File: src/rtl/rc4_pkg.sv
// Shared RC4 pipeline types and constants: memory geometry, key defaults and stage FSM encodings.
package rc4_pkg;

  localparam int unsigned MEM_DEPTH       = 256;
  localparam int unsigned KEY_BITS        = 24;
  localparam int unsigned KEY_LEN_DEFAULT = 3;

  typedef enum logic [2:0] {
    IDLE,
    RD_I,
    LATCH_I,
    RD_J,
    LATCH_J,
    WR_I,
    WR_J,
    DONE
  } ksa_state_t;

  typedef enum logic [1:0] {
    INIT_IDLE,
    INIT_FILL,
    INIT_DONE
  } init_state_t;

endpackage

File: src/rtl/ksa_key_sel.sv
// Key byte selector: a mod-KEY_LEN index that steps with i, muxing one byte out of the packed key.
module ksa_key_sel
  import rc4_pkg::*;
#(
  parameter int unsigned KEY_LEN = KEY_LEN_DEFAULT
) (
  input  logic                i_clk,
  input  logic                i_rst,
  input  logic                i_adv,
  input  logic [KEY_BITS-1:0] i_key,
  output logic [7:0]          o_key_byte
);

  localparam int unsigned    IdxW    = (KEY_LEN > 1) ? $clog2(KEY_LEN) : 1;
  localparam logic [IdxW-1:0] LastIdx = IdxW'(KEY_LEN - 1);

  logic [IdxW-1:0] r_idx;

  always_ff @(posedge i_clk) begin
    if (i_rst) begin
      r_idx <= '0;
    end else if (i_adv) begin
      r_idx <= (r_idx == LastIdx) ? '0 : r_idx + 1'b1;
    end
  end

  // Byte 0 is the most significant byte of the key; KEY_LEN must not exceed KEY_BITS/8.
  always_comb begin
    o_key_byte = '0;
    for (int unsigned k = 0; k < KEY_LEN; k++) begin
      if (r_idx == IdxW'(k)) begin
        o_key_byte = i_key[KEY_BITS-1-8*k -: 8];
      end
    end
  end

endmodule

File: src/rtl/ksa.sv
// RC4 key-scheduling stage: 256 read/read/write/write swap iterations over an external S memory.
module ksa
  import rc4_pkg::*;
#(
  parameter int unsigned KEY_LEN = KEY_LEN_DEFAULT
) (
  input  logic                clk,
  input  logic                rst,
  input  logic                start,
  input  logic [KEY_BITS-1:0] secret_key,
  input  logic [7:0]          s_q,
  output logic [7:0]          s_address,
  output logic [7:0]          s_data,
  output logic                s_wren,
  output logic                done
);

  localparam logic [7:0] LastIdx = 8'(MEM_DEPTH - 1);

  ksa_state_t r_state;
  logic [7:0] r_i;
  logic [7:0] r_j;
  logic [7:0] r_si;
  logic [7:0] r_sj;

  logic [7:0] w_key_byte;
  logic [7:0] w_j_next;
  logic       w_key_adv;

  assign w_j_next  = r_j + s_q + w_key_byte;
  assign w_key_adv = (r_state == WR_J) && (r_i != LastIdx);

  ksa_key_sel #(
    .KEY_LEN (KEY_LEN)
  ) u_key_sel (
    .i_clk      (clk),
    .i_rst      (rst),
    .i_adv      (w_key_adv),
    .i_key      (secret_key),
    .o_key_byte (w_key_byte)
  );

  // Outputs are registered on the transition into each state, so they hold for that state's cycle.
  always_ff @(posedge clk) begin
    if (rst) begin
      r_state   <= IDLE;
      r_i       <= '0;
      r_j       <= '0;
      r_si      <= '0;
      r_sj      <= '0;
      s_address <= '0;
      s_data    <= '0;
      s_wren    <= 1'b0;
      done      <= 1'b0;
    end else begin
      s_address <= r_i;
      s_data    <= '0;
      s_wren    <= 1'b0;
      unique case (r_state)
        IDLE: begin
          if (start) r_state <= RD_I;
        end
        RD_I: begin
          r_state <= LATCH_I;
        end
        LATCH_I: begin
          r_si      <= s_q;
          r_j       <= w_j_next;
          s_address <= w_j_next;
          r_state   <= RD_J;
        end
        RD_J: begin
          r_state <= LATCH_J;
        end
        LATCH_J: begin
          r_sj    <= s_q;
          s_data  <= s_q;
          s_wren  <= 1'b1;
          r_state <= WR_I;
        end
        WR_I: begin
          s_address <= r_j;
          s_data    <= r_si;
          s_wren    <= 1'b1;
          r_state   <= WR_J;
        end
        WR_J: begin
          if (r_i == LastIdx) begin
            done    <= 1'b1;
            r_state <= DONE;
          end else begin
            r_i       <= r_i + 8'd1;
            s_address <= r_i + 8'd1;
            r_state   <= RD_I;
          end
        end
        DONE: begin
          done <= 1'b1;
        end
        default: begin
          r_state <= IDLE;
        end
      endcase
    end
  end

endmodule

File: config.mk
export PLATFORM = ihp-sg13g2
export DESIGN_NAME = ksa
export DESIGN_NICKNAME = d
export VERILOG_FILES = /design/src/rtl/rc4_pkg.sv /design/src/rtl/ksa_key_sel.sv /design/src/rtl/ksa.sv
export SDC_FILE = /design/constraint.sdc
export NUM_CORES = 1
export LEC_CHECK = 0
export BUFFER_PORTS_ARGS = -buffer_cell sg13g2_buf_2
export CORE_MARGIN = 25
export CORE_UTILIZATION = 40
export CTS_CLUSTER_SIZE = 8
export DETAILED_ROUTE_END_ITERATION = 8
export GPL_TIMING_DRIVEN = 0
export PLACE_DENSITY = 0.6
export SLEW_MARGIN = 20
export SYNTH_ARGS = -nofsm -noshare
export SYNTH_HDL_FRONTEND = slang
export SYNTH_SLANG_ARGS = --single-unit
File: constraint.sdc
create_clock -name clk -period 3.5 [get_ports clk]
set_clock_uncertainty 0.2 [all_clocks]
set_input_delay 0.35 -clock clk [delete_from_list [all_inputs] [get_ports clk]]
set_output_delay 0.35 -clock clk [all_outputs]
set_load 0.005 [all_outputs]
==> results of run 1 <==
## synth_stat cells (7+ instances only)
library cell	n
a21oi_1	47
dfrbpq_1	47
nand2_1	46
nor2_1	40
o21ai_1	31
buf_1	19
mux2_1	18
nor2b_1	18
xnor2_1	17
nor3_1	13
a22oi_1	12
or2_1	12
and2_1	11
xor2_1	10
inv_1	9
nand3_1	7
## worst min-delay path, cell delays in order, from the launching register on
cell and delay, ns:
dfrbpq_1 0.18, inv_1 0.03, a21oi_1 0.05
## layer usage
layer,wire length (µm),track usage (%),vias to the layer above,part of all wire (%)
Metal1,-,-,1558,-
Metal5,0,0,-,0
Metal4,246,0.0158,0,2.1
Metal3,5670,10.1,61,48
Metal2,5780,13.3,1274,49
## per-stage QoR
stage	std cells	utilization, %	area, µm²	total power [µW]	hold WS (ns)
2_1_floorplan	432	-	5930	928	0.0776
3_3_place_gp	484	48.0	6410	983	0.0844
6_report	512	50.0	6670	1200	0.0931
5_1_grt	512	50.0	6670	1250	0.113
3_5_place_dp	502	49.0	6540	991	0.0874
4_1_cts	512	50.0	6670	1210	0.100
## worst paths after layout
| path | slack, ns | endpoint | start | depth (start not counted) |
|---|---|---|---|---|
| setup / recovery | 1.12 | r_j[7] | u_key_sel.r_idx[1] | 12 |
| setup reg to reg | 1.12 | r_j[7] | u_key_sel.r_idx[1] | 12 |
| hold / removal | 0.09 | done | done | 2 |
| hold reg to reg | 0.09 | done | done | 2 |
## final cells by class
type | instances | area (µm²)
multi-input cells | 307 | 3040
fillers | 818 | 6660
clock inverters | 1 | 5.44
repair buffers | 70 | 602
tie cells | 47 | 341
plain buffers | 22 | 201
inverters | 9 | 49.0
clock buffers | 9 | 131
flip-flops and latches | 47 | 2300
## registers in the layout, indices dropped and copies added, names as in the netlist
name	cells
done	1
r_i	8
r_j	8
r_si	8
r_state	3
s_address	8
s_data	8
s_wren	1
u_key_sel.r_idx	2
## power groups by stage
stage                     Clock [µW]  Combinational [µW]  Sequential [µW]
after floorplan                    0                 152              776
after global placement             0                 204              779
after detailed placement           0                 212              780
after CTS                        226                 213              769
after global routing             242                 239              771
final                            214                 214              769
## cell families after synthesis
kind of cell              count (synthesis)
DFF                                      47
and+or+nand+nor                         166
muxes                                    18
AOI/OAI and AO/OA                        96
buffers and inverters                    31
xor gates and xnor gates                 27
other                                     1
==> impl_metrics.env, run 1 <==
export IMPL_nets=548
export IMPL_taps=0
export IMPL_synth_simple_area_share_pct=25.1
export IMPL_synth_xor_area_share_pct=7.00
export IMPL_path_common_cell="buf_1"
export IMPL_core_area_um2=13300
export IMPL_finalHoldViolCount=0
export IMPL_synth_top_cell_by_area="dfrbpq_1"
export IMPL_route_detailed_drc=0
export IMPL_final_setup_viol_count=0
export IMPL_dp_hpwl_um=9440
export IMPL_path_clk_slew_ns=0.05
export IMPL_first_iter_violations=193
export IMPL_synth_top_area_share_pct=41.1
export IMPL_initial_core_util_pct=42.0
export IMPL_peakVddDrop_v=0.00193
export IMPL_worst_slack_ns=1.12
export IMPL_clkLatencyLatePin_ns=0.24
export IMPL_num_rows=30
export IMPL_cp_data_required_time_ns=3.41
export IMPL_final_cell_mix="buf_2 (54), a21oi_1 (47), dfrbpq_1 (47), tiehi (47), nand2_1 (46)"
export IMPL_cts_root_buf="buf_4"
export IMPL_worst_slew_pin_slew_ns=0.369
export IMPL_crit_chain="buf_16 > buf_1 > buf_2 > buf_1 > nor2b_1 > mux2_1 > o21ai_1 > xor2_1 > nand2_1 > nor4_2 > or3_1 > nand3_1"
export IMPL_critPathTopFamily="buffers and inverters"
export IMPL_max_freq_ghz=0.420
export IMPL_cts_setup_buffers=0
export IMPL_io_pins=53
export IMPL_grt_pass1_wl_um=18900
export IMPL_p_clk_share_pct=17.9
export IMPL_cpPeakStageDelay_ns=0.33
export IMPL_track_usage_pct=5.76
export IMPL_slowest_stage="o21ai_1"
export IMPL_postCtsHoldBufs=0
export IMPL_cts_tree="done"
export IMPL_drive_gt1_share_pct=12.9
export IMPL_fin_crit_ns=2.38
export IMPL_crit_path_end_kind="flop"
export IMPL_cts_buffers=9
export IMPL_intPower_uw=941
export IMPL_antenna_left=0
export IMPL_startpoint_type="flop"
export IMPL_io_buffers=52
export IMPL_die_x_um=168
export IMPL_gp_congestion=0.531
export IMPL_via_per_inst=5.65
export IMPL_relSlewSlack_pct=85.3
export IMPL_wire_per_inst_um=22.9
export IMPL_p_comb_share_pct=17.9
export IMPL_critPathArrivalTime_ns=2.29
export IMPL_die_h_um=168
export IMPL_grt_setup_unrepaired="no"
export IMPL_finalCritPeriodShare_pct=68.0
export IMPL_synth_compound_area_share_pct=16.4
export IMPL_syn_inst=386
export IMPL_dp_slack_ns=1.13
export IMPL_ys_ff_latch=47
export IMPL_synthTopCellsByArea="dfrbpq_1 (41%), a21oi_1 (7.6%), nand2_1 (6.0%), mux2_1 (5.8%), nor2_1 (5.2%)"
export IMPL_syn_area_um2=5600
export IMPL_yosys_warnings=1
export IMPL_synthFlopType="dfrbpq_1"
export IMPL_finalSetupTns_ns=0
export IMPL_grt_max_degree=9
export IMPL_syn_to_final_growth_pct=19.1
export IMPL_firstDrtPassIters=4
export IMPL_grt_ovfl_total=0
export IMPL_vias=2893
export IMPL_p_seq_share_pct=64.2
export IMPL_powerDensity_nw_per_um2=179
export IMPL_min_path_type="flop to flop"
export IMPL_synth_area_mux_share_pct=5.83
export IMPL_swShare_pct=21.4
export IMPL_routed_wl_um=11700
export IMPL_ctsHtreeMaxLevel=3
export IMPL_slew_violations=0
export IMPL_grt_pass1_vias=3017
export IMPL_yosysUniqueCellTypes=30
export IMPL_yosysSeqAreaShare_pct=41.1
export IMPL_antenna_found_initial=0
export IMPL_cap_violations=0
export IMPL_power_switching_uw=256
export IMPL_crit_type="flop to flop"
export IMPL_diodes=0
export IMPL_final_common_cell="buf_2"
export IMPL_cts_num_sinks=47
export IMPL_synth_comb_area_leader="simple AND/OR/NAND/NOR gates"
export IMPL_cp_num_buf_inv=4
export IMPL_die_area_um2=28300
export IMPL_drv_fanout=0
export IMPL_avgSynthCellArea_um2=14.5
export IMPL_cp_max_fo=8
export IMPL_status="finished, final reports clean"
export IMPL_ctsLongestPathBuffers=2
export IMPL_p_leak_uw=0.438
export IMPL_cts_resized=0
(Power assumes the default switching activity.)
==> inputs of run 2 (changes only) <==
--- a/config.mk
+++ b/config.mk
@@ -5,13 +5,14 @@
 export SDC_FILE = /design/constraint.sdc
 export NUM_CORES = 1
 export LEC_CHECK = 0
+export ABC_AREA = 1
 export BUFFER_PORTS_ARGS = -buffer_cell sg13g2_buf_2
 export CORE_MARGIN = 25
 export CORE_UTILIZATION = 40
 export CTS_CLUSTER_SIZE = 8
 export DETAILED_ROUTE_END_ITERATION = 8
 export GPL_TIMING_DRIVEN = 0
-export PLACE_DENSITY = 0.6
+export PLACE_DENSITY = 0.61
 export SLEW_MARGIN = 20
 export SYNTH_ARGS = -nofsm -noshare
 export SYNTH_HDL_FRONTEND = slang
==> constraint.sdc (replaced) <==
create_clock -name clk -period 2.4 [get_ports clk]
set_clock_uncertainty 0.2 [all_clocks]
set_input_delay 0.24 -clock clk [delete_from_list [all_inputs] [get_ports clk]]
set_output_delay 0.24 -clock clk [all_outputs]
set_load 0.005 [all_outputs]
==> run 2 against run 1 <==
  * Sequential cell count unchanged
  * Routed wire length down 11%
  * Setup slack worse by 0.95 ns
  * Global-route usage down 0.11 points
  * Clock-buffer cell count unchanged
  * Via count down 14%
  * Combinational power down 13%
  * Largest cell class is now sequential cells
  * Largest power group unchanged
==> impl_metrics.env, run 2 <==
export IMPL_crit_chain="buf_16 > buf_1 > nor2_2 > buf_2 > nand2_1 > nand3_1 > nand2_1 > nand2_1 > nor2_1 > o21ai_1 > nand2_1 > nand2_2 > nand2_2 > nand2_2 > nand2_2 > nand2_2 > nand2_2 > nand2_1 > nand2_1 > nand3_1 > a21oi_1"
export IMPL_fin_crit_ns=2.23
export IMPL_diodes=0
export IMPL_syn_area_um2=4900
export IMPL_min_to="r_si[3]"
export IMPL_powerDensity_nw_per_um2=271
export IMPL_min_path_type="primary input to flop"
export IMPL_vias=2479
export IMPL_first_iter_violations=210
export IMPL_finalCritPeriodShare_pct=93.0
export IMPL_cp_max_fo=8
export IMPL_cts_tree="done"
export IMPL_dp_hpwl_um=8520
export IMPL_yosysUniqueCellTypes=25
export IMPL_grt_max_degree=9
export IMPL_antenna_found_initial=0
export IMPL_drv_fanout=0
export IMPL_taps=0
export IMPL_reg2reg_slack_ns=0.17
export IMPL_die_x_um=161
export IMPL_fill_cells=706
export IMPL_grt_ovfl_total=0
export IMPL_startpoint_type="flop"
export IMPL_stdcell_count=454
export IMPL_synth_top_cell_by_area="dfrbpq_1"
export IMPL_cts_root_buf="buf_4"
export IMPL_finalSetupTns_ns=0
export IMPL_critPathArrivalTime_ns=2.13
export IMPL_avgSynthCellArea_um2=14.6
export IMPL_initial_core_util_pct=42.1
export IMPL_power_uw=1600
export IMPL_die_area_um2=25800
export IMPL_clkLatencyLatePin_ns=0.23
export IMPL_cp_data_required_time_ns=2.29
export IMPL_grt_pass1_vias=2512
export IMPL_p_seq_share_pct=68.9
export IMPL_power_switching_uw=295
export IMPL_cts_num_sinks=47
export IMPL_peakVddDrop_v=0.00359
export IMPL_final_cell_mix="buf_2 (52), a21oi_1 (47), dfrbpq_1 (47), tiehi (47), nand2_1 (43)"
export IMPL_track_usage_pct=5.64
export IMPL_ys_ff_latch=47
export IMPL_num_rows=28
export IMPL_yosysSeqAreaShare_pct=47.0
export IMPL_postCtsHoldBufs=0
export IMPL_slowest_stage="dfrbpq_1"
export IMPL_die_h_um=161
export IMPL_p_clk_share_pct=19.4
export IMPL_hold_path_cell_count=3
export IMPL_synth_top_area_share_pct=47.0
export IMPL_intPower_uw=1310
export IMPL_finalHoldViolCount=0
export IMPL_syn_to_final_growth_pct=20.7
export IMPL_worst_slew_pin_slew_ns=0.619
export IMPL_p_comb_share_pct=11.7
export IMPL_synth_commonest_cells="a21oi_1 (47), dfrbpq_1 (47), nand2_1 (43)"
export IMPL_path_clk_slew_ns=0.05
export IMPL_yosys_warnings=1
export IMPL_ctsLongestPathBuffers=2
export IMPL_final_setup_viol_count=0
export IMPL_cpPeakStageDelay_ns=0.22
export IMPL_io_buffers=51
export IMPL_crit_path_end_kind="flop"
export IMPL_status="finished, final reports clean"
export IMPL_via_per_inst=5.46
export IMPL_r2r_cells=21
export IMPL_io_pins=53
export IMPL_hold_start="s_q[3]"
export IMPL_slew_violations=0
export IMPL_final_cell_area_um2=5910
export IMPL_drive_gt1_share_pct=16.5
export IMPL_wire_per_inst_um=22.9
export IMPL_cts_setup_buffers=0
export IMPL_swShare_pct=18.4
export IMPL_relSlewSlack_pct=75.3
export IMPL_dp_cells=444
export IMPL_p_leak_uw=0.377
export IMPL_critPathTopFamily="simple AND/OR/NAND/NOR gates"
export IMPL_postPlaceCellArea_um2=5770
export IMPL_antenna_left=0
export IMPL_grt_setup_unrepaired="no"
export IMPL_max_freq_ghz=0.448
export IMPL_synthFlopType="dfrbpq_1"
export IMPL_route_detailed_drc=0
export IMPL_r2r_start="u_key_sel.r_idx[0]"
export IMPL_gp_congestion=0.565
export IMPL_cp_num_buf_inv=3
export IMPL_cts_buffers=9
export IMPL_utilization_pct=50.8
export IMPL_routed_wl_um=10400
export IMPL_firstDrtPassIters=4
export IMPL_ctsHtreeMaxLevel=3
export IMPL_synthTopCellsByArea="dfrbpq_1 (47%), a21oi_1 (8.7%), nand2_1 (6.4%), nor2_1 (4.4%), inv_1 (4.3%)"
export IMPL_syn_inst=336
export IMPL_core_area_um2=11600
export IMPL_grt_pass1_wl_um=16300
export IMPL_final_common_cell="buf_2"
export IMPL_timing_rr_end="s_address[7]"
export IMPL_nets=490
export IMPL_crit_type="flop to flop"
export IMPL_cap_violations=0
run 2: area by class of cell:
cell class | instances | area [µm²] | area share (%)
flip-flops and latches | 47 | 2300 | 39.0
multi-input cells | 237 | 2250 | 38.0
repair buffers | 62 | 544 | 9.21
tie cells | 47 | 341 | 5.77
inverters | 40 | 220 | 3.72
clock buffers | 9 | 131 | 2.21
plain buffers | 11 | 118 | 2.00
clock inverters | 1 | 5.44 | 0.0921
run 2: worst max path at each step:
stage,to,slack [ns],start,cells after the start
2_1_floorplan,r_j[7],0.70,u_key_sel.r_idx[0],18
3_5_place_dp,s_address[7],0.16,u_key_sel.r_idx[0],20
4_1_cts,s_address[7],0.13,u_key_sel.r_idx[0],20
6_report,s_address[7],0.17,u_key_sel.r_idx[0],21
5_1_grt,s_address[7],0.02,u_key_sel.r_idx[0],20
3_3_place_gp,s_address[7],0.42,u_key_sel.r_idx[1],18
run 2: power groups by stage:
stage	clock network [µW]	logic [µW]	registers [µW]
floorplan	0	130	1120
global placement	0	179	1120
detailed placement	0	185	1120
CTS	329	187	1100
global route	359	211	1100
finish	312	187	1100
run 2: kinds of logic (layout without fill, tap and decap cells):
family / count (synthesis) / after routing / synth area share, %
and+or+nand+nor: 119 / 119 / 20.0
AOI/OAI and AO/OA: 95 / 95 / 19.1
buffers and inverters: 51 / 123 / 6.89
DFF: 47 / 47 / 47.0
xor gates and xnor gates: 23 / 23 / 6.82
other: 1 / 47 / 0.148
run 2: repair_timing:
action | in CTS | in global routing
resized for setup | 0 | 1
endpoints found under the hold margin | 0 | 0
setup endpoints to repair | 0 | 3
run 2: through the flow:
step                      hold slack, ns  setup WS (ns)
after global routing              0.0164         0.0239
after detailed placement          0.0779          0.161
after global placement            0.0753          0.416
final                             0.0368          0.168
after CTS                         0.0238          0.127
after floorplan                   0.0657          0.701
run 2: worst min-delay path, delay by kind of cell:
kind,cells,cell delay [ns]
AO/OA/AOI/OAI,2,0.12
buffers and inverters,1,0.08
run 2: metal layers:
| layer | wire length, µm | up-vias | GRT usage [%] |
|---|---|---|---|
| Metal1 | - | 1345 | - |
| Metal4 | 310 | 2 | 0 |
| Metal3 | 4780 | 49 | 9.18 |
| Metal5 | 7 | - | 0 |
| Metal2 | 5280 | 1083 | 13.9 |
==> inputs of run 3 (changes only) <==
--- a/config.mk
+++ b/config.mk
@@ -5,14 +5,13 @@
 export SDC_FILE = /design/constraint.sdc
 export NUM_CORES = 1
 export LEC_CHECK = 0
-export ABC_AREA = 1
 export BUFFER_PORTS_ARGS = -buffer_cell sg13g2_buf_2
 export CORE_MARGIN = 25
-export CORE_UTILIZATION = 40
+export CORE_UTILIZATION = 55
 export CTS_CLUSTER_SIZE = 8
 export DETAILED_ROUTE_END_ITERATION = 8
 export GPL_TIMING_DRIVEN = 0
-export PLACE_DENSITY = 0.61
+export PLACE_DENSITY = 0.79
 export SLEW_MARGIN = 20
 export SYNTH_ARGS = -nofsm -noshare
 export SYNTH_HDL_FRONTEND = slang
==> run 3 against run 2 <==
  * Combinational power is 78% higher
  * Clock power is essentially flat
  * Critical path depth shrank 10
  * Utilization rose by 18 points
  * Final area increased by 15%
  * First-iteration DRC count up 31%
  * Largest power group unchanged
==> impl_metrics.env, run 3 (synthesized netlist as in run 1, its figures left out) <==
export IMPL_status="finished, final reports clean"
export IMPL_vias=2989
export IMPL_gp_congestion=0.534
export IMPL_nets=560
export IMPL_finalSetupTns_ns=0
export IMPL_cts_root_buf="buf_4"
export IMPL_initial_core_util_pct=56.8
export IMPL_max_freq_ghz=0.447
export IMPL_io_pins=53
export IMPL_num_rows=26
export IMPL_cts_num_sinks=47
export IMPL_critPathArrivalTime_ns=2.14
export IMPL_wire_per_inst_um=22.5
export IMPL_syn_to_final_growth_pct=21.3
export IMPL_ctsHtreeMaxLevel=3
export IMPL_drv_fanout=0
export IMPL_startpoint_type="flop"
export IMPL_die_area_um2=22800
export IMPL_cp_data_required_time_ns=2.30
export IMPL_clkLatencyLatePin_ns=0.23
export IMPL_core_area_um2=9860
export IMPL_antenna_found_initial=0
export IMPL_crit_type="flop to flop"
export IMPL_grt_pass1_vias=2876
export IMPL_worst_slew_pin_slew_ns=0.305
export IMPL_taps=0
export IMPL_cp_max_fo=8
export IMPL_route_detailed_drc=0
export IMPL_drive_gt1_share_pct=13.4
export IMPL_p_leak_uw=0.221
export IMPL_wl_metal3_um=5140
export IMPL_die_x_um=151
export IMPL_finalHoldViolCount=0
export IMPL_finalCritPeriodShare_pct=93.3
export IMPL_firstDrtPassIters=4
export IMPL_final_cell_mix="buf_2 (57), a21oi_1 (47), dfrbpq_1 (47), tiehi (47), nand2_1 (46)"
export IMPL_antenna_left=0
export IMPL_peakVddDrop_v=0.00231
export IMPL_regArea_um2=2300
export IMPL_holdWs_ns=0.0133
export IMPL_final_common_cell="buf_2"
export IMPL_powerDensity_nw_per_um2=260
export IMPL_relSlewSlack_pct=87.8
export IMPL_die_h_um=151
export IMPL_cap_violations=0
export IMPL_slew_violations=0
export IMPL_multi_input_area_um2=3040
export IMPL_min_path_type="primary input to flop"
export IMPL_crit_path_end_kind="flop"
export IMPL_routed_wl_um=11800
export IMPL_fin_crit_ns=2.24
export IMPL_via_per_inst=5.70
export IMPL_dp_cells=502
export IMPL_first_iter_violations=276
export IMPL_ctsLongestPathBuffers=2
export IMPL_dr_wl_metal4_um=736
export IMPL_grt_setup_unrepaired="no"
export IMPL_diodes=0
export IMPL_io_buffers=52
export IMPL_track_usage_pct=7.28
export IMPL_cts_tree="done"
export IMPL_wl_metal2_um=5840
export IMPL_grt_pass1_wl_um=18600
export IMPL_dp_hpwl_um=9400
export IMPL_stdcell_count=524
export IMPL_cts_buffers=9
export IMPL_grt_ovfl_total=0
export IMPL_path_clk_slew_ns=0.05
export IMPL_fill_cells=512
export IMPL_grt_max_degree=9
export IMPL_final_setup_viol_count=0
==> run 3: cell type report <==
| type | count | area share, % |
|---|---|---|
| plain buffers | 22 | 2.97 |
| multi-input cells | 307 | 44.8 |
| tie cells | 47 | 5.02 |
| clock inverters | 1 | 0.0801 |
| clock buffers | 9 | 1.92 |
| inverters | 9 | 0.721 |
| repair buffers | 82 | 10.6 |
| flip-flops and latches | 47 | 33.9 |
==> run 3: critical path: stages, from the launching register on <==
cell	delay (ns)
dfrbpq_1	0.22
buf_16	0.09
buf_1	0.18
mux2_1	0.21
mux2_1	0.17
xnor2_1	0.20
a221oi_1	0.18
buf_2	0.13
o21ai_1	0.07
o21ai_1	0.20
mux2_1	0.21
o21ai_1	0.04
==> run 3: where the power goes <==
part	internal, µW	total (µW)	switching, µW
registers	1110	1120	16.7
logic	141	333	192
clock network	139	309	170
==> run 3: routing by layer <==
metal,vias up,share of wire (%),track usage [%]
Metal5,-,0.54,0
Metal2,1289,50,18.8
Metal3,115,44,11.2
Metal1,1579,-,-
Metal4,6,6.2,0
==> run 3: repair_timing <==
| item | 4_1_cts | 5_1_grt |
|---|---|---|
| endpoints found under the hold margin | 1 | 0 |
| gates resized for setup | 0 | 1 |
| endpoints found under the setup margin | 0 | 7 |
| setup buffers | 0 | 11 |
| hold buffers | 1 | 0 |
==> run 3: path summary, 6_finish.rpt <==
path	start	end	slack, ns	depth (start not counted)
hold reg to reg	done	done	0.09	2
hold / removal	s_q[7]	r_si[7]	0.01	3
setup reg to reg	u_key_sel.r_idx[1]	s_address[6]	0.16	11
setup / recovery	u_key_sel.r_idx[1]	s_address[6]	0.16	11
==> run 3: through the flow <==
step | utilization (%) | total power (µW) | setup slack, ns | cell area [µm²]
2_1_floorplan | - | 1350 | 0.594 | 5930
3_3_place_gp | 65.0 | 1430 | 0.394 | 6410
3_5_place_dp | 66.3 | 1450 | 0.0865 | 6540
4_1_cts | 67.9 | 1760 | 0.0672 | 6690
5_1_grt | 68.9 | 1860 | 0.00199 | 6790
6_report | 68.9 | 1760 | 0.162 | 6790
